===== config.mk =====
export PLATFORM = ihp-sg13g2
export DESIGN_NAME = cam_capture
export DESIGN_NICKNAME = d
export VERILOG_FILES = /design/src/rtl/cam_capture_pkg.sv /design/src/rtl/cam_capture_rgb565_pack.sv /design/src/rtl/cam_capture.sv
export SDC_FILE = /design/constraint.sdc
export NUM_CORES = 1
export LEC_CHECK = 0
export BUFFER_PORTS_ARGS = -buffer_cell sg13g2_buf_1
export CAP_MARGIN = 20
export CORE_MARGIN = 17
export CORE_UTILIZATION = 57
export CTS_CLUSTER_DIAMETER = 60
export DETAILED_ROUTE_END_ITERATION = 12
export GPL_TIMING_DRIVEN = 0
export PLACE_DENSITY_LB_ADDON = 0.08
export RECOVER_POWER = 25
export SETUP_SLACK_MARGIN = 0.3
export SYNTH_ARGS = -nofsm -noshare
export SYNTH_HDL_FRONTEND = slang
export SYNTH_SLANG_ARGS = --single-unit

===== constraint.sdc =====
create_clock -name cam_pclk -period 1.61 [get_ports cam_pclk]
set_input_delay 0.0805 -clock cam_pclk [delete_from_list [all_inputs] [get_ports cam_pclk]]
set_output_delay 0.0805 -clock cam_pclk [all_outputs]
set_load 0.01 [all_outputs]

===== src/rtl/cam_capture_pkg.sv =====
// Shared video-timing package: active raster size, frame-buffer address width and pixel formats.
package cam_capture_pkg;

    localparam int unsigned H_ACTIVE      = 640;
    localparam int unsigned V_ACTIVE      = 480;
    localparam int unsigned FRAME_PIXELS  = H_ACTIVE * V_ACTIVE;
    localparam int unsigned SKIP_DEFAULT  = 10;
    localparam int unsigned ADDR_W        = 19;
    localparam int unsigned BYTE_W        = 8;
    localparam int unsigned R_W           = 4;
    localparam int unsigned G_W           = 4;
    localparam int unsigned B_W           = 4;
    localparam int unsigned PIX_W         = R_W + G_W + B_W;

    typedef enum logic [1:0] {
        ST_SKIP    = 2'd0,
        ST_IDLE    = 2'd1,
        ST_CAPTURE = 2'd2
    } cap_state_e;

    typedef struct packed {
        logic [R_W-1:0] r;
        logic [G_W-1:0] g;
        logic [B_W-1:0] b;
    } rgb444_t;

endpackage


===== src/rtl/cam_capture_rgb565_pack.sv =====
// Assembles two RGB565 camera bytes into one truncated RGB444 pixel.
module rgb565_pack
    import cam_capture_pkg::*;
(
    input  logic              clk,
    input  logic              rst_n,
    input  logic [BYTE_W-1:0] byte_i,
    input  logic              href_i,
    input  logic              phase_i,
    output rgb444_t           pixel_c,
    output logic              valid_c
);

    logic [BYTE_W-1:0] hi_q;
    logic [BYTE_W-1:0] hi_d;
    logic              unused_bits_c;

    always_comb begin
        hi_d = hi_q;
        if (href_i && !phase_i) begin
            hi_d = byte_i;
        end
    end

    always_ff @(posedge clk or negedge rst_n) begin
        if (!rst_n) begin
            hi_q <= '0;
        end else begin
            hi_q <= hi_d;
        end
    end

    // Phase-0 byte is {R[4:0],G[5:3]}, phase-1 byte is {G[2:0],B[4:0]}; keep the top bits of each.
    always_comb begin
        pixel_c.r     = hi_q[7:4];
        pixel_c.g     = {hi_q[2:0], byte_i[7]};
        pixel_c.b     = byte_i[4:1];
        valid_c       = href_i && phase_i;
        unused_bits_c = ^{hi_q[3], byte_i[6:5], byte_i[0]};
    end

endmodule


===== src/rtl/cam_capture.sv =====
// Camera capture: skips settling frames, then writes RGB444 pixels of enabled frames in raster order.
module cam_capture
    import cam_capture_pkg::*;
#(
    parameter int unsigned H_ACTIVE_TIME = H_ACTIVE,
    parameter int unsigned V_ACTIVE_TIME = V_ACTIVE,
    parameter int unsigned SKIP_FRAMES   = SKIP_DEFAULT
) (
    input  logic              cam_pclk,
    input  logic              rst_n,
    input  logic              capture_en,
    input  logic              cam_vsync,
    input  logic              cam_href,
    input  logic [BYTE_W-1:0] cam_data,
    output logic              ram_we,
    output logic [ADDR_W-1:0] ram_addr,
    output logic [PIX_W-1:0]  ram_wdata,
    output logic              frame_done,
    output logic              frame_err
);

    localparam int unsigned FRAME_SIZE = H_ACTIVE_TIME * V_ACTIVE_TIME;
    localparam int unsigned SKIP_W     = $clog2(SKIP_FRAMES + 2);

    logic              vsync_q, vsync_d, vs_prev_q, vs_prev_d, href_q, href_d;
    logic [BYTE_W-1:0] data_q, data_d;
    cap_state_e        state_q, state_d;
    logic [SKIP_W-1:0] skip_cnt_q, skip_cnt_d;
    logic              phase_q, phase_d;
    logic [ADDR_W-1:0] pix_cnt_q, pix_cnt_d;
    logic              ram_we_q, ram_we_d;
    logic [ADDR_W-1:0] ram_addr_q, ram_addr_d;
    rgb444_t           ram_wdata_q, ram_wdata_d;
    logic              frame_done_q, frame_done_d, frame_err_q, frame_err_d;
    logic              vs_rise_c;
    logic              pix_valid_c;
    rgb444_t           pix_c;

    rgb565_pack u_pack (
        .clk     (cam_pclk),
        .rst_n   (rst_n),
        .byte_i  (data_q),
        .href_i  (href_q),
        .phase_i (phase_q),
        .pixel_c (pix_c),
        .valid_c (pix_valid_c)
    );

    // Input stage and byte phase; a frame boundary also drops any half-assembled pixel.
    always_comb begin
        vsync_d   = cam_vsync;
        vs_prev_d = vsync_q;
        href_d    = cam_href;
        data_d    = cam_data;
        vs_rise_c = vsync_q && !vs_prev_q;
        phase_d   = (href_q && !vs_rise_c) ? !phase_q : 1'b0;
    end

    always_comb begin
        state_d      = state_q;
        skip_cnt_d   = skip_cnt_q;
        pix_cnt_d    = pix_cnt_q;
        ram_we_d     = 1'b0;
        ram_addr_d   = ram_addr_q;
        ram_wdata_d  = ram_wdata_q;
        frame_done_d = 1'b0;
        frame_err_d  = frame_err_q;
        case (state_q)
            ST_SKIP: begin
                if (vs_rise_c) begin
                    if (32'(skip_cnt_q) + 32'd1 >= SKIP_FRAMES) begin
                        state_d    = ST_IDLE;
                        skip_cnt_d = '0;
                    end else begin
                        skip_cnt_d = skip_cnt_q + 1'b1;
                    end
                end
            end
            ST_IDLE: begin
                if (vs_rise_c && capture_en) begin
                    state_d   = ST_CAPTURE;
                    pix_cnt_d = '0;
                end
            end
            ST_CAPTURE: begin
                if (vs_rise_c) begin
                    frame_done_d = 1'b1;
                    frame_err_d  = (pix_cnt_q != ADDR_W'(FRAME_SIZE));
                    pix_cnt_d    = '0;
                    if (!capture_en) begin
                        state_d = ST_IDLE;
                    end
                end else if (pix_valid_c) begin
                    // Pixel counter doubles as write address; excess pixels are counted but not written.
                    if (pix_cnt_q < ADDR_W'(FRAME_SIZE)) begin
                        ram_we_d    = 1'b1;
                        ram_addr_d  = pix_cnt_q;
                        ram_wdata_d = pix_c;
                    end
                    if (pix_cnt_q != '1) begin
                        pix_cnt_d = pix_cnt_q + 1'b1;
                    end
                end
            end
            default: state_d = ST_SKIP;
        endcase
    end

    always_ff @(posedge cam_pclk or negedge rst_n) begin
        if (!rst_n) begin
            vsync_q      <= 1'b0;
            vs_prev_q    <= 1'b0;
            href_q       <= 1'b0;
            data_q       <= '0;
            state_q      <= ST_SKIP;
            skip_cnt_q   <= '0;
            phase_q      <= 1'b0;
            pix_cnt_q    <= '0;
            ram_we_q     <= 1'b0;
            ram_addr_q   <= '0;
            ram_wdata_q  <= '0;
            frame_done_q <= 1'b0;
            frame_err_q  <= 1'b0;
        end else begin
            vsync_q      <= vsync_d;
            vs_prev_q    <= vs_prev_d;
            href_q       <= href_d;
            data_q       <= data_d;
            state_q      <= state_d;
            skip_cnt_q   <= skip_cnt_d;
            phase_q      <= phase_d;
            pix_cnt_q    <= pix_cnt_d;
            ram_we_q     <= ram_we_d;
            ram_addr_q   <= ram_addr_d;
            ram_wdata_q  <= ram_wdata_d;
            frame_done_q <= frame_done_d;
            frame_err_q  <= frame_err_d;
        end
    end

    assign ram_we     = ram_we_q;
    assign ram_addr   = ram_addr_q;
    assign ram_wdata  = ram_wdata_q;
    assign frame_done = frame_done_q;
    assign frame_err  = frame_err_q;

endmodule


===== ihp-sg13g2_excerpts/config.mk =====
# From ihp-sg13g2/config.mk (excerpt)
# A value set with ?= is a default, which the design's own settings replace.
export DONT_USE_CELLS += \
sg13g2_lgcp_1 \
sg13g2_sighold \
sg13g2_slgcp_1 \
sg13g2_dfrbp_2
export MIN_ROUTING_LAYER    ?= Metal2
export MAX_ROUTING_LAYER    ?= Metal5

===== ihp-sg13g2_excerpts/tech.lef =====
# From ihp-sg13g2/lef/sg13g2_tech.lef (excerpt)
LAYER Metal1
  TYPE ROUTING ;
  DIRECTION HORIZONTAL ;
  PITCH 0.42 ;
  WIDTH 0.16 ;
END Metal1
LAYER Metal2
  TYPE ROUTING ;
  DIRECTION VERTICAL ;
  PITCH 0.48 ;
  WIDTH 0.20 ;
END Metal2
LAYER Metal3
  TYPE ROUTING ;
  DIRECTION HORIZONTAL ;
  PITCH 0.42 ;
  WIDTH 0.20 ;
END Metal3
LAYER Metal4
  TYPE ROUTING ;
  DIRECTION VERTICAL ;
  PITCH 0.48 ;
  WIDTH 0.20 ;
END Metal4
LAYER Metal5
  TYPE ROUTING ;
  DIRECTION HORIZONTAL ;
  PITCH 0.42 ;
  WIDTH 0.20 ;
END Metal5
# From ihp-sg13g2/lef/sg13g2_stdcell.lef (excerpt)
SITE CoreSite
  CLASS CORE ;
  SIZE 0.48 BY 3.78 ;
END CoreSite

===== ihp-sg13g2_excerpts/setRC.tcl =====
# From ihp-sg13g2/setRC.tcl (excerpt)
# kohm/um and pF/um, for estimates until the routed wires are extracted.
set_layer_rc -layer Metal2 -resistance 2.53519E-03 -capacitance 1.69121E-04
set_layer_rc -layer Metal3 -resistance 1.54329E-03 -capacitance 1.82832E-04
set_layer_rc -layer Metal4 -resistance 6.31424E-04 -capacitance 1.66454E-04
set_layer_rc -layer Metal5 -resistance 6.84051E-04 -capacitance 8.57431E-05
set_wire_rc -signal -resistance 2.07259E-03 -capacitance 1.73072E-04
set_wire_rc -clock -resistance 2.48603E-03 -capacitance 1.44812E-04

===== ihp-sg13g2_excerpts/cells.lib =====
/* Excerpt of the cell library that the flow read, with its values unchanged. It holds, for a
   selection of cell families, the type with the most instances after synthesis of the first run.
   Some cells of the worst setup path after layout of the first run are included. Delay tables are
   given for some arcs of that path, cut to the rows and columns near its slews and loads.
   Everything else is left out. */
/* ihp-sg13g2/lib/sg13g2_stdcell_typ_1p20V_25C.lib */
library (sg13g2_stdcell_typ_1p20V_25C) {
  delay_model : table_lookup;
  capacitive_load_unit (1,pf);
  leakage_power_unit : "1pW";
  time_unit : "1ns";
  voltage_unit : "1V";
  nom_temperature : 25;
  nom_voltage : 1.2;
  operating_conditions (sg13g2_stdcell_typ_1p20V_25C) {
    process : 1;
    temperature : 25;
    voltage : 1.2;
  }
  lu_table_template (TIMING_DELAY_7x7ds1) {
    variable_1 : input_net_transition;
    variable_2 : total_output_net_capacitance;
  }
  cell (sg13g2_dfrbpq_1) {
    area : 48.9888;
    cell_leakage_power : 510.516;
    pin (Q) {
      direction : "output";
      function : "IQ";
      max_capacitance : 0.3;
    }
    pin (CLK) {
      direction : "input";
      capacitance : 0.00276968;
    }
    pin (D) {
      direction : "input";
      capacitance : 0.00141962;
    }
    pin (RESET_B) {
      direction : "input";
      capacitance : 0.00508666;
    }
    ff (IQ,IQN) {
      clear : "RESET_B'";
      clocked_on : "CLK";
      next_state : "D";
    }
  }
  cell (sg13g2_dfrbpq_2) {
    area : 50.8032;
    pin (Q) {
      direction : "output";
      function : "IQ";
      max_capacitance : 0.6;
      timing () {
        related_pin : "CLK";
        timing_sense : non_unate;
        timing_type : rising_edge;
        cell_rise (TIMING_DELAY_7x7ds1) {
          index_1 ("0.0186, 0.0966, 0.174");
          index_2 ("0.001, 0.0468, 0.078");
          values ( \
            "0.167479, 0.239245, 0.282804", \
            "0.205028, 0.276785, 0.320311", \
            "0.230715, 0.302456, 0.345941" \
          );
        }
      }
    }
    pin (CLK) {
      direction : "input";
      capacitance : 0.00277906;
    }
    pin (D) {
      direction : "input";
      capacitance : 0.00142328;
    }
    pin (RESET_B) {
      direction : "input";
      capacitance : 0.00513072;
    }
    ff (IQ,IQN) {
      clear : "RESET_B'";
      clocked_on : "CLK";
      next_state : "D";
    }
  }
  cell (sg13g2_mux2_1) {
    area : 18.144;
    cell_leakage_power : 246.339;
    pin (X) {
      direction : "output";
      function : "(!S*A0)+(S*A1)";
      max_capacitance : 0.3;
    }
    pin (A0) {
      direction : "input";
      capacitance : 0.00278055;
    }
    pin (A1) {
      direction : "input";
      capacitance : 0.00288461;
    }
    pin (S) {
      direction : "input";
      capacitance : 0.00505031;
    }
  }
  cell (sg13g2_nand2_1) {
    area : 7.2576;
    cell_leakage_power : 81.2456;
    pin (Y) {
      direction : "output";
      function : "!(A*B)";
      max_capacitance : 0.3;
    }
    pin (A) {
      direction : "input";
      capacitance : 0.00288593;
    }
    pin (B) {
      direction : "input";
      capacitance : 0.00297812;
    }
  }
  cell (sg13g2_nand4_1) {
    area : 10.8864;
    pin (Y) {
      direction : "output";
      function : "!(A*B*C*D)";
      max_capacitance : 0.3;
      timing () {
        related_pin : "B";
        timing_sense : negative_unate;
        timing_type : combinational;
        cell_fall (TIMING_DELAY_7x7ds1) {
          index_1 ("0.0186, 0.0966, 0.174");
          index_2 ("0.001, 0.0234");
          values ( \
            "0.0712232, 0.249198", \
            "0.0971045, 0.281225", \
            "0.115536, 0.311595" \
          );
        }
      }
    }
    pin (A) {
      direction : "input";
      capacitance : 0.00287103;
    }
    pin (B) {
      direction : "input";
      capacitance : 0.00301034;
    }
    pin (C) {
      direction : "input";
      capacitance : 0.00302907;
    }
    pin (D) {
      direction : "input";
      capacitance : 0.00299934;
    }
  }
  cell (sg13g2_nor3_1) {
    area : 9.072;
    pin (Y) {
      direction : "output";
      function : "!(A+B+C)";
      max_capacitance : 0.3;
      timing () {
        related_pin : "C";
        timing_sense : negative_unate;
        timing_type : combinational;
        cell_rise (TIMING_DELAY_7x7ds1) {
          index_1 ("0.0186, 0.0966");
          index_2 ("0.001, 0.0234, 0.039");
          values ( \
            "0.05497, 0.255903, 0.392517", \
            "0.079928, 0.28532, 0.42247" \
          );
        }
      }
    }
    pin (A) {
      direction : "input";
      capacitance : 0.00301098;
    }
    pin (B) {
      direction : "input";
      capacitance : 0.00302226;
    }
    pin (C) {
      direction : "input";
      capacitance : 0.00289876;
    }
  }
  cell (sg13g2_o21ai_1) {
    area : 9.072;
    pin (Y) {
      direction : "output";
      function : "!((A1+A2)*B1)";
      max_capacitance : 0.3;
      timing () {
        related_pin : "A2";
        timing_sense : negative_unate;
        timing_type : combinational;
        cell_fall (TIMING_DELAY_7x7ds1) {
          index_1 ("0.174, 0.3294");
          index_2 ("0.001, 0.0234, 0.039");
          values ( \
            "0.0752713, 0.197652, 0.26575", \
            "0.0903018, 0.244209, 0.320506" \
          );
        }
      }
    }
    pin (A1) {
      direction : "input";
      capacitance : 0.00337155;
    }
    pin (A2) {
      direction : "input";
      capacitance : 0.0033406;
    }
    pin (B1) {
      direction : "input";
      capacitance : 0.00320963;
    }
  }
  cell (sg13g2_or3_1) {
    area : 12.7008;
    pin (X) {
      direction : "output";
      function : "(A+B+C)";
      max_capacitance : 0.3;
      timing () {
        related_pin : "B";
        timing_sense : positive_unate;
        timing_type : combinational;
        cell_fall (TIMING_DELAY_7x7ds1) {
          index_1 ("0.0186, 0.0966");
          index_2 ("0.001, 0.0234, 0.039");
          values ( \
            "0.128107, 0.203094, 0.240933", \
            "0.156272, 0.231527, 0.269774" \
          );
        }
      }
    }
    pin (A) {
      direction : "input";
      capacitance : 0.00259423;
    }
    pin (B) {
      direction : "input";
      capacitance : 0.00252763;
    }
    pin (C) {
      direction : "input";
      capacitance : 0.00240308;
    }
  }
}

[Word-level counts from Yosys, hierarchy flattened]
Cells that the tools add are included.
Word-level totals
  register bits after elaboration: 79
  logic and storage cells: 67
  output and inout bits: 34
Cells by class
  add/subtract/negate cells: 3
  order comparisons: 2
  reduce and logical (&&, ||, !) cells: 15
  multiplexer cells: 19
  eq/ne operators: 11
  bitwise operators: 1
Operators with widths (number)
  19-bit 2-to-1 mux: 4
  19-bit != test (second input constant): 2
  19-bit one-hot mux with 2 select lines: 1
  19-bit by 1-bit adder with 19-bit output (second input constant): 1
  19-bit less-than comparator (second input constant): 1
  2-bit 2-to-1 mux: 5
  2-bit != test (second input constant): 5
  4-bit AND reduction: 2
  1-bit 2-to-1 mux: 7
  3-bit != test (second input constant): 2
  2-bit one-hot mux with 3 select lines: 1
  4-bit by 1-bit adder with 5-bit output (second input constant): 1
  5-bit by 4-bit >= comparator with 1-bit output (second input constant): 1
  1-bit logical AND: 5
  5-bit AND reduction: 1
  4-bit by 1-bit adder with 4-bit output (second input constant): 1
  4-bit 2-to-1 mux: 1
  2-bit AND reduction: 2
  1-bit logical NOT: 3
  2-bit by 1-bit == test with 1-bit output (second input constant): 1
  2-bit == test (second input constant): 1
  2-bit logical NOT: 1
  2-bit nonzero test: 1
  1-bit NOT: 1

[Longest topological paths before layout]
Gate-level depths: netlist of the first run.
  depth after elaboration: 5
  gate-level depth with buffers: 7
  depth with buffers taken out: 5

[Modules after synthesis]
From an unflattened synthesis of the first run, not the netlist that was laid out.
Unflattened totals
  cell total of the unflattened synthesis: 303
  area, all modules: 6281.2 sq um
By module, submodules not included
  cam_capture: instances 1, seq. area each 3478.2 sq um, cells an instance 281, area an instance 5729.6 sq um
  rgb565_pack: instances 1, seq. area each 342.9 sq um, cells an instance 22, area an instance 551.6 sq um

[Least setup slack after synthesis of the first run]
OpenSTA, ideal clock, no wires.
  path type: reg-to-reg
  start point: register pix_cnt_q[9]
  end point: register pix_cnt_q[15]
  library setup time: 125 ps
  arrival: 1065 ps
  buffers on the path: 1
  cell stages (with the launch flop): 7
  period minus slack after synthesis: 1190 ps
  path slack: 420 ps
  cell sequence: dfrbpq_1 nand4_1 or2_1 buf_4 nor4_2 a21o_1 nand3_1
On the way
  word-level cells in the longest chain between the ends: 5
  elaborated cells between the ends (all ways): 8
  those cells by class: add/sub (1); eq/ne (2); mux (4); reduce/logical (1)
RTL lines
  start: declaration: line cam_capture.sv:30  | logic [ADDR_W-1:0] pix_cnt_q, pix_cnt_d;
  start signal: assignment: line cam_capture.sv:132  | pix_cnt_q <= pix_cnt_d;
  19-bit by 1-bit adder with 19-bit output: line cam_capture.sv:101  | pix_cnt_d = pix_cnt_q + 1'b1;
  19-bit 2-to-1 mux: line cam_capture.sv:100  | if (pix_cnt_q != '1) begin
  19-bit 2-to-1 mux: line cam_capture.sv:93  | end else if (pix_valid_c) begin
  19-bit 2-to-1 mux: line cam_capture.sv:86  | if (vs_rise_c) begin
  19-bit one-hot mux with 2 select lines: line cam_capture.sv:68  | case (state_q)
Parallel ways exist; a longest one is shown, timed or not. The select of a mux whose other input is x is not followed.
A chain may end at the register's enable or synchronous reset.

[Worst setup path after layout of the first run]
  start point: register pix_cnt_q[1]
  end point: register pix_cnt_q[12]
The elaborated chain is that of the path after synthesis.

[Use of the excerpt's cells after synthesis of the first run]
Instances and area
  dfrbpq_1: number 78, total area 3821.1 sq um
  mux2_1: number 38, total area 689.5 sq um
  nand2_1: number 23, total area 166.9 sq um
  o21ai_1: number 19, total area 172.4 sq um
  nand4_1: number 10, total area 108.9 sq um
  nor3_1: number 9, total area 81.6 sq um
  or3_1: number 3, total area 38.1 sq um
  types not in the excerpt (23): number 125, total area 1215.2 sq um
  all cells: number 305, total area 6293.7 sq um

[Slew, load and delay along the final worst setup path of the first run]
With extracted wires. A load is pins plus wire; the timer also models wire resistance, so a delay can differ from the table's value at that load.
Start of the path
  path type: reg-to-reg
  clock arrival at the launching flip-flop: 0.3338 ns
Arcs
  dfrbpq_2: pins CLK->Q, transitions rise->rise, input wire delay 0.0000 ns, slew at the input 0.0328 ns, fanout 7, load capacitance 0.0385 pF, cell delay 0.2327 ns, output arrival 0.5665 ns
  nand4_1: pins B->Y, transitions rise->fall, input wire delay 0.0008 ns, slew at the input 0.0884 ns, fanout 3, load capacitance 0.0105 pF, cell delay 0.1719 ns, output arrival 0.7392 ns
  buf_1: pins A->X, transitions fall->fall, input wire delay 0.0001 ns, slew at the input 0.1504 ns, fanout 2, load capacitance 0.0077 pF, cell delay 0.1166 ns, output arrival 0.8558 ns
  or3_1: pins B->X, transitions fall->fall, input wire delay 0.0000 ns, slew at the input 0.0367 ns, fanout 4, load capacitance 0.0201 pF, cell delay 0.1984 ns, output arrival 1.0543 ns
  nor3_1: pins C->Y, transitions fall->rise, input wire delay 0.0001 ns, slew at the input 0.0898 ns, fanout 3, load capacitance 0.0146 pF, cell delay 0.2026 ns, output arrival 1.2571 ns
  o21ai_1: pins A2->Y, transitions rise->fall, input wire delay 0.0001 ns, slew at the input 0.2168 ns, fanout 1, load capacitance 0.0037 pF, cell delay 0.0954 ns, output arrival 1.3526 ns
  a21o_1: pins A2->X, transitions fall->fall, input wire delay 0.0000 ns, slew at the input 0.0557 ns, fanout 1, load capacitance 0.0026 pF, cell delay 0.1201 ns, output arrival 1.4727 ns
End of the path
  arrival: 1.4727 ns
  data required time: 1.8359 ns
  path slack: 0.3631 ns

==> results of run 1 <==
[worst max-delay path by stage]
stage | from | end | slack, ns
after floorplan | pix_cnt_q[9] | pix_cnt_q[15] | 0.42
after global placement | rst_n | ram_wdata[10] | -0.55
after detailed placement | state_q[0] | ram_addr[9] | 0.05
after CTS | pix_cnt_q[13] | ram_wdata[4] | 0.31
after global routing | state_q[0] | pix_cnt_q[7] | 0.29
final | pix_cnt_q[1] | pix_cnt_q[12] | 0.36
[power breakdown]
group / switching, mW / total [mW] / internal (mW)
Sequential: 0.253 / 3.50 / 3.24
Combinational: 0.412 / 0.810 / 0.398
Clock: 0.488 / 1.24 / 0.752
Total: 1.15 / 5.55 / 4.39
[cell families after synthesis]
logic type / count (synthesis)
buffers and inverters: 26
and+or+nand+nor: 116
muxes: 39
AOI/OAI and AO/OA: 46
DFF: 78
[synthesized netlist by cell type]
cell	instances	area share
a21o_1	9	0.018
a21oi_1	6	0.0086
a22oi_1	12	0.021
and2_1	9	0.013
and3_1	2	0.0040
and4_1	2	0.0046
buf_1	4	0.0046
buf_2	3	0.0043
buf_4	4	0.0092
dfrbpq_1	78	0.61
inv_1	15	0.013
mux2_1	38	0.11
mux2_2	1	0.0032
nand2_1	23	0.027
nand2b_1	8	0.012
nand2b_2	1	0.0023
nand3_1	12	0.017
nand3b_1	1	0.0020
nand4_1	10	0.017
nor2_1	18	0.021
nor2b_1	3	0.0043
nor3_1	9	0.013
nor3_2	2	0.0052
nor4_1	6	0.010
nor4_2	1	0.0035
o21ai_1	19	0.027
or2_1	1	0.0014
or2_2	1	0.0017
or3_1	3	0.0061
or4_1	4	0.0092
[area by class of cell]
class / instances / area, um2
fill: 466 / 3070
inverter: 15 / 81.65
buffer: 11 / 119.8
sequential: 78 / 3836
multi-input combinational: 201 / 2313
timing repair buffer: 95 / 856.4
clock buffer: 17 / 391.9
clock inverter: 2 / 10.89
[flip-flops by register name (all words and copies together) (netlist names)]
| name | flops |
|---|---|
| data_q | 8 |
| frame_done | 1 |
| frame_err | 1 |
| href_q | 1 |
| phase_q | 1 |
| pix_cnt_q | 19 |
| ram_addr | 19 |
| ram_wdata | 12 |
| ram_we | 1 |
| skip_cnt_q | 4 |
| state_q | 2 |
| u_pack.hi_q | 7 |
| vs_prev_d | 1 |
| vs_prev_q | 1 |
[layer usage]
| layer | routed length, um | track usage | share of wire |
|---|---|---|---|
| Metal3 | 4669 | 0.1246 | 0.43 |
| Metal2 | 5750 | 0.2113 | 0.53 |
| Metal5 | 1 | 0 | 0.000092 |
| Metal4 | 438 | 0.002644 | 0.040 |
[placed cells by master, fill, tap and decap left out, types with 2 or more instances in the layout]
cell	count
buf_1	79
dfrbpq_1	70
mux2_1	38
nand2_1	23
o21ai_1	19
buf_8	18
nor2_1	17
inv_1	17
nand3_1	12
a22oi_1	12
dlygate4sd3_1	11
buf_4	10
nand4_1	10
and2_1	9
a21o_1	9
nor3_1	8
dfrbpq_2	8
nand2b_1	7
a21oi_1	5
buf_2	5
nor4_1	5
or4_1	4
nor3_2	3
or3_1	3
nand2b_2	2
nor2b_1	2
and4_1	2
nor4_2	2
and3_1	2
[through the flow]
step,utilization,setup TNS [ns]
detailed placement,0.6349,0
floorplan,-,0
global placement,0.6206,-40.57
finish,0.7125,0
CTS,0.6978,0
global route,0.7125,0
[critical path: cells and delay by family, from the launching register on]
kind	cells	cell delay (ns)
AOI/OAI and AO/OA	2	0.22
buffers and inverters	1	0.12
DFF	1	0.23
and+or+nand+nor	3	0.57
[timing repair]
item / in CTS / in global routing
setup endpoints to repair: 42 / 41
cloned: 0 / 0
pin swaps: 5 / 3
setup buffers: 8 / 9
gates resized for setup: 10 / 20
hold endpoints to repair: 12 / 0
hold buffers: 11 / 0
==> results.txt, run 1 <==
Reg2Reg Capture Point: pix_cnt_q[12]
leakage: 242.7 nW
vias in the first global route: 2729
combinational family with the most area after synthesis: simple AND/OR/NAND/NOR gates
CTS tree: built
post-synth cell types: 30
Mapped Area: 6294 um2
Max Cap Violations: 0
Layout Skew: 0.003720 ns
Max clock buf depth: 2
Power Dens Cells: 728.9 nW/um2
Worst Path Max Fanout: 7
final setup margin: 0.3631 ns
Crit Path Category: reg -> reg
max-fanout violation count: 1
max_slew headroom: 0.8797
DP Area: 6780 um2
Rows: 27
placed wire-length estimate: 7852 um
Clock transition at path regs: 0.04 ns
Tightest Pin Transition: 0.3018 ns
global-route wire length before repair: 17550 um
peak supply drop: 7035 uV
Final Cycle Share: 0.7745
class of the worst hold path: in -> async
Sink Count: 78
initial antenna violation count: 0
Vias/cell: 6.265
diode count: 0
Synthesized Nets: 318
endpoints failing setup: 0
Setup WS pre-CTS: 0.04978 ns
yosys synthesis warning count: 1
Synth Area per Inst: 20.64 um2
largest stage delay on the critical path: 0.23 ns
largest net degree at the start of global routing: 17
Worst Path Required: 1.84 ns
GPL Wtd Cong: 0.4544
Initial Util: 0.5894
fraction of synthesized cell area in xor and xnor cells: 0
crit-path cells: nand4_1, buf_1, or3_1, nor3_1, o21ai_1, a21o_1
Gate Count Post-Synth: 305
Reg2Reg Setup Slack: 0.36 ns
TritonCTS Buffers: 17
core area: 10680 um2
Clock Tree Root: buf_4
post-synthesis simple-gate area fraction: 0.1741
R2R cell count: 6
Yosys reg bits: 78
Layout area overhead: 20.90%
# placed instances: 372
GRT overflow: 0
I/O Pins: 47
Port Buffers: 46
failing checks: max-fanout violations
Detailed Route WL: 10860 um
Tot Pwr: 5.547 mW
n_taps: 0
multiplexer share of the synthesized area: 0.1127
Pre-antenna DRT Iters: 4
Final min period: 1.247 ns
Hold WS: 0.1862 ns
Fin. Hold Viols: 0
CP arrival: 1.47 ns
status: complete, but fails checks
register area share after synthesis: 0.6071
post-synthesis compound-gate area fraction: 0.07488
Die Width: 139.1 um
DRT iter0 DRCs: 147
Setup crit start kind: flip-flop
fmax: 802.0 MHz
via count: 2625
Cell Count, Final, Fillers Out: 419
DRC viols: 0
Final Net Count: 432
Critical Path Sink Type: flip-flop
H-tree depth: 4
All-Layer GR Usage: 0.08193
wire length per cell: 25.92 um
Die Height: 139.1 um
post-layout instance area: 7610 um2
RSZ-0062 raised after global routing: no
max-slew violation count: 0
Slowest cell on crit path: dfrbpq_2
clock latency on the worst-skew pair: 0.34 ns
DRT antenna net count: 0
die area: 19340 um2
r2r startpoint: pix_cnt_q[1]
fraction of layout cells with a size suffix above 1: 0.1265
Note: power is estimated with default switching activity, not from simulation.
==> inputs of run 2 (changes only) <==
--- a/config.mk
+++ b/config.mk
@@ -8,7 +8,7 @@
 export BUFFER_PORTS_ARGS = -buffer_cell sg13g2_buf_1
 export CAP_MARGIN = 20
 export CORE_MARGIN = 17
-export CORE_UTILIZATION = 57
+export CORE_UTILIZATION = 51
 export CTS_CLUSTER_DIAMETER = 60
 export DETAILED_ROUTE_END_ITERATION = 12
 export GPL_TIMING_DRIVEN = 0
==> constraint.sdc (replaced) <==
create_clock -name cam_pclk -period 1.1 [get_ports cam_pclk]
set_input_delay 0.055 -clock cam_pclk [delete_from_list [all_inputs] [get_ports cam_pclk]]
set_output_delay 0.055 -clock cam_pclk [all_outputs]
set_load 0.01 [all_outputs]
==> run 2 against run 1 <==
The run ends with max-fanout violations, negative setup slack unresolved. Via count increased by 16%. Register-to-register slack got worse by 0.48 ns. Die area increased by 8.8%. Non-clock buffer count increased by 66. Combinational power increased by 100%. Global-route usage increased by 0.50 points. Critical path depth increased by 5.
==> results.txt, run 2 (same netlist as run 1, synthesis figures left out) <==
Die Width: 145.1 um
switch share: 0.2198
global-route wire length before repair: 20530 um
Tot Pwr: 8.700 mW
RSZ-0062 raised after global routing: yes
Port Buffers: 46
wire length per cell: 27.00 um
n_taps: 0
Setup crit start kind: flip-flop
leakage: 260.7 nW
Worst Path Max Fanout: 2
placed wire-length estimate: 7981 um
Clock Tree Root: buf_4
kind of cell adding the most delay to the critical path: buffers and inverters
GRT overflow: 0
Sink Count: 78
Tightest Pin Transition: 0.2373 ns
Die Height: 145.1 um
class of the worst hold path: in -> reg
largest stage delay on the critical path: 0.19 ns
DRC viols: 0
DP Area: 6971 um2
initial antenna violation count: 0
crit-path cells: nand2b_2, nand2b_2, nor3_2, buf_1, buf_1, buf_1, buf_1, buf_1, buf_1, buf_2, a22oi_1
endpoints failing setup: 50
GPL Wtd Cong: 0.4682
Critical Path Sink Type: flip-flop
core area: 11680 um2
fraction of layout cells with a size suffix above 1: 0.2258
Vias/cell: 6.113
CP arrival: 1.43 ns
CP most frequent cell: buf_1
Max clock buf depth: 2
max_slew headroom: 0.9054
Int Power: 6.787 mW
die area: 21050 um2
peak supply drop: 11760 uV
Metal4 WL post-DR: 709 um
vias in the first global route: 3013
Final Cycle Share: 1.108
I/O Pins: 47
Worst Path Required: 1.32 ns
diode count: 0
Max Cap Violations: 0
Crit Path Category: reg -> reg
Flop pwr share: 0.584
clock latency on the worst-skew pair: 0.34 ns
via count: 3032
Buf/Inv on CP: 7
most frequent cells in the layout: buf_1 (133), dfrbpq_1 (59), mux2_1 (38)
Power Dens Cells: 995.2 nW/um2
final setup margin: -0.1192 ns
sw power: 1.912 mW
max-fanout violation count: 1
commonest non-fill, non-tap cell in the layout: buf_1
H-tree depth: 4
Clock Power Share: 0.229
Pre-antenna DRT Iters: 5
fmax: 820.2 MHz
Layout Skew: 0.007143 ns
Clock transition at path regs: 0.03 ns
Final min period: 1.219 ns
TritonCTS Buffers: 17
Slowest cell on crit path: dfrbpq_2
DRT iter0 DRCs: 210
Final Net Count: 498
status: complete, but fails checks
failing checks: max-fanout violations, negative setup slack
DRT antenna net count: 0
Logic pwr share: 0.187
Detailed Route WL: 13390 um
Layout area overhead: 38.89%
CTS tree: built
All-Layer GR Usage: 0.08689
Rows: 28
Fin. Hold Viols: 0
Initial Util: 0.5387
post-layout instance area: 8742 um2
Routed Metal3 length: 5484 um
largest net degree at the start of global routing: 17
WL Metal2: 7166 um
max-slew violation count: 0
-- run 2: changes by cell type in the layout (fill, tap and decap cells not counted), moves of 4 or more --
cell / change
buf_1: +54
dfrbpq_2: +11
nand2_1: -4
nor3_1: -4
dfrbpq_1: -11
buf_8: +11
nor2_1: -5
nor3_2: +4
buf_2: +10
buf_16: +7
nor2_2: +5
buf_4: -5
nand2_2: +4
-- run 2: final timing paths --
kind                            startpoint              to  slack [ns]  cells after the start
min in group asynchronous            rst_n  u_pack.hi_q[7]        0.24                      3
max in group asynchronous            rst_n    ram_addr[16]        0.55                      4
worst min-delay path            capture_en      state_q[0]        0.04                      4
worst max register to register  state_q[0]    ram_addr[15]       -0.12                     11
worst min register to register   vs_prev_d       vs_prev_q        0.22                      0
worst max-delay path            state_q[0]    ram_addr[15]       -0.12                     11
-- run 2: repair_timing --
item,in CTS,in global routing
pin swaps,34,14
endpoints found under the hold margin,12,0
resized for setup,63,24
cloned,0,0
hold buffers,11,0
setup buffers,67,16
endpoints found under the setup margin,60,61
-- run 2: area by class of cell --
class | instances | area, um2
Sequential cell | 78 | 3856
Fill cell | 465 | 2943
Multi-Input combinational cell | 201 | 2433
Timing Repair Buffer | 161 | 1633
Clock buffer | 28 | 471.7
Buffer | 11 | 250.4
Inverter | 15 | 87.09
Clock inverter | 2 | 10.89
-- run 2: worst register-to-register path, stage delays in order (launching register included) --
cell	delay (ns)
dfrbpq_2	0.19
nand2b_2	0.12
nand2b_2	0.14
nor3_2	0.11
buf_1	0.09
buf_1	0.07
buf_1	0.07
buf_1	0.06
buf_1	0.06
buf_1	0.06
buf_2	0.08
a22oi_1	0.06
-- run 2: per-layer routing --
metal   part of all wire  vias up  GRT usage
Metal2              0.54     1381     0.2348
Metal1                 -     1528          -
Metal3              0.41      120     0.1258
Metal4             0.053        3  0.0008720
Metal5            0.0022        -          0
-- run 2: power by group through the flow --
stage	Combinational [mW]	Clock [mW]	Sequential, mW
finish	1.62	1.99	5.08
global route	1.79	2.15	5.14
CTS	1.53	2.03	5.07
detailed placement	1.15	0	5.17
global placement	1.10	0	5.17
floorplan	0.665	0	5.13
-- run 2: stage by stage --
step	utilization	hold WS, ns	TNS (ns)	worst slack (ns)	std cells
3_5_place_dp	0.5966	0.1389	-14.25	-0.4506	372
6_report	0.7481	0.04055	-2.508	-0.1192	496
3_3_place_gp	0.5835	0.1388	-86.66	-1.041	351
4_1_cts	0.7259	-0.004416	-1.215	-0.06244	480
2_1_floorplan	-	0.08723	-0.02806	-0.01392	305
5_1_grt	0.7481	0.03277	-6.048	-0.2093	496
==> inputs of run 3 (changes only) <==
--- a/config.mk
+++ b/config.mk
@@ -11,10 +11,11 @@
 export CORE_UTILIZATION = 51
 export CTS_CLUSTER_DIAMETER = 60
 export DETAILED_ROUTE_END_ITERATION = 12
-export GPL_TIMING_DRIVEN = 0
 export PLACE_DENSITY_LB_ADDON = 0.08
 export RECOVER_POWER = 25
+export REMOVE_ABC_BUFFERS = 1
 export SETUP_SLACK_MARGIN = 0.3
 export SYNTH_ARGS = -nofsm -noshare
 export SYNTH_HDL_FRONTEND = slang
+export SYNTH_HIERARCHICAL = 1
 export SYNTH_SLANG_ARGS = --single-unit
==> run 3 against run 2 <==
The run still ends with max-fanout violations, negative setup slack unresolved. Worst setup slack improved by 0.058 ns. Die area down 0.15%. Core utilization is 2.4 points lower. Final area is 3.3% lower. Global-route usage down 0.89 points. Largest power group unchanged. Highest routed layer is now Metal4.
==> results.txt, run 3 <==
status: complete, but fails checks
failing checks: max-fanout violations, negative setup slack
DRC viols: 0
I/O Pins: 47
Clock Power Share: 0.214
switch share: 0.2160
Worst Path Required: 1.31 ns
crit-path cells: nand4_1, buf_2, buf_2, nor4_1, nor3_1, a21oi_1, o21ai_1
Routed Metal3 length: 5013 um
Die Width: 145.0 um
GPL Wtd Cong: 0.4797
worst setup path startpoint: pix_cnt_q[6]
commonest non-fill, non-tap cell in the layout: buf_1
post-layout instance area: 8457 um2
yosys synthesis warning count: 4
Initial Util: 0.5376
via count: 2904
All-Layer GR Usage: 0.07800
post-synth cell types: 31
max-slew violation count: 0
max-fanout violation count: 1
Crit Path Category: reg -> reg
Final Cycle Share: 1.056
largest stage delay on the critical path: 0.21 ns
WL Metal2: 6064 um
final setup margin: -0.06161 ns
Setup WS pre-CTS: -0.1365 ns
r2r startpoint: pix_cnt_q[6]
Sum Neg Setup Slack: -0.5772 ns
Clock Tree Root: buf_4
leakage: 266.3 nW
initial antenna violation count: 0
Synth Area per Inst: 20.73 um2
Worst Path Max Fanout: 3
global-route wire length before repair: 18560 um
RSZ-0062 raised after global routing: yes
Die Height: 145.0 um
Layout area overhead: 34.63%
Max Cap Violations: 0
Final Net Count: 492
Yosys reg bits: 78
Mapped Area: 6281 um2
diode count: 0
Pre-antenna DRT Iters: 4
Vias/cell: 6.063
Logic pwr share: 0.193
sw power: 1.815 mW
wire length per cell: 24.56 um
register area share after synthesis: 0.6083
fillers: 516
Clock transition at path regs: 0.03 ns
most instantiated cells after synthesis: dfrbpq_1 (78), mux2_1 (40), a21oi_1 (18), inv_1 (18), nor2_1 (18)
Port Buffers: 46
Power Dens Cells: 993.7 nW/um2
DRT antenna net count: 0
predominant post-synthesis flop cell: dfrbpq_1
WHS Path Cells: 4
class of the worst hold path: in -> reg
Final min period: 1.162 ns
Fin. Hold Viols: 0
DRT iter0 DRCs: 157
H-tree depth: 4
peak supply drop: 9447 uV
count leader, synth: dfrbpq_1
R2R cell count: 7
Sink Count: 78
Flop pwr share: 0.592
Rows: 28
largest net degree at the start of global routing: 17
n_taps: 0
Tot Pwr: 8.404 mW
Metal4 WL post-DR: 684 um
clock latency on the worst-skew pair: 0.34 ns
CTS tree: built
Critical Path Sink Type: flip-flop
Detailed Route WL: 11760 um
most frequent cells in the layout: buf_1 (121), dfrbpq_1 (73), mux2_1 (40)
fmax: 860.9 MHz
footprint of the multi-input gates: 2351 um2
Sequential Area: 3830 um2
Max clock buf depth: 2
CP most frequent cell: buf_2
core area: 11680 um2
placed wire-length estimate: 8328 um
Slowest cell on crit path: nor4_1
Tightest Pin Transition: 0.2308 ns
max_slew headroom: 0.9079
dominant cells by area after synthesis: dfrbpq_1 (61%), mux2_1 (12%), a21oi_1 (2.6%)
Setup crit start kind: flip-flop
min-delay src: capture_en
Layout Skew: 0.009264 ns
Int Power: 6.588 mW
fraction of layout cells with a size suffix above 1: 0.2046
CP arrival: 1.38 ns
vias in the first global route: 2938
Gate Count Post-Synth: 303
GRT overflow: 0
TritonCTS Buffers: 17
Yosys top cell by area: dfrbpq_1
die area: 21020 um2
endpoints failing setup: 18
DP Area: 7258 um2
Synth top area share: 0.6083
-- run 3: cell types whose count changed after synthesis, moves of 3 or more --
| cell | delta |
|---|---|
| a21oi_1 | +12 |
| nand3_1 | -7 |
| a21o_1 | -5 |
| nand2_1 | -10 |
| a22oi_1 | -6 |
| buf_1 | +6 |
| nand4_1 | +3 |
| or4_1 | -4 |
| inv_1 | +3 |
-- run 3: power groups by stage --
stage	clock network, mW	logic [mW]	registers [mW]
2_1_floorplan	0	0.640	5.09
3_3_place_gp	0	1.41	4.97
3_5_place_dp	0	1.43	4.99
4_1_cts	1.84	1.57	4.97
5_1_grt	1.95	1.80	5.03
6_report	1.80	1.62	4.98
-- run 3: worst paths after layout --
path                            endpoint  slack [ns]
setup / recovery           pix_cnt_q[14]       -0.06
min in group asynchronous   ram_addr[12]        0.13
max in group asynchronous      data_q[1]        0.24
hold reg to reg                vs_prev_q        0.29
hold / removal                state_q[0]        0.01
setup reg to reg           pix_cnt_q[14]       -0.06
-- run 3: worst max-delay path, delay by kind of cell, from the launching register on --
kind	cells	cell delay [ns]
compound gates	2	0.14
flops	1	0.18
buf+inv	2	0.24
simple gates	3	0.48
-- run 3: layout make-up --
| cell class | count | area share |
|---|---|---|
| Clock inverter | 2 | 0.001287 |
| Inverter | 18 | 0.01159 |
| Sequential cell | 78 | 0.4529 |
| Timing Repair Buffer | 173 | 0.2098 |
| Clock buffer | 17 | 0.04634 |
| Multi-Input combinational cell | 191 | 0.2781 |
-- run 3: kinds of logic (layout without fill, tap and decap cells) --
family | count (synthesis) | count (layout) | share of synthesized area
multiplexers | 42 | 42 | 0.1219
flip-flops | 78 | 78 | 0.6083
buffers and inverters | 34 | 210 | 0.04304
AO/OA/AOI/OAI | 47 | 47 | 0.07362
AND/OR/NAND/NOR | 102 | 102 | 0.1531
-- run 3: through the flow --
stage | util | hold WS (ns) | std cells
global placement | 0.6205 | 0.1385 | 426
detailed placement | 0.6211 | 0.1388 | 427
finish | 0.7238 | 0.01404 | 479
CTS | 0.7048 | 0.0005601 | 469
global route | 0.7238 | 0.005642 | 479
floorplan | - | 0.08723 | 287
-- run 3: per-layer routing --
| metal | GRT usage | vias up | part of all wire |
|---|---|---|---|
| Metal3 | 0.1180 | 111 | 0.43 |
| Metal1 | - | 1487 | - |
| Metal2 | 0.1983 | 1306 | 0.52 |
| Metal4 | 0.006567 | 0 | 0.058 |
| Metal5 | 0 | - | 0 |
-- run 3: repair_timing --
action,in CTS,in global routing
hold buffers,10,1
gates resized for setup,43,28
pin swaps,22,20
endpoints found under the hold margin,10,1
setup buffers,13,9
setup endpoints to repair,64,58
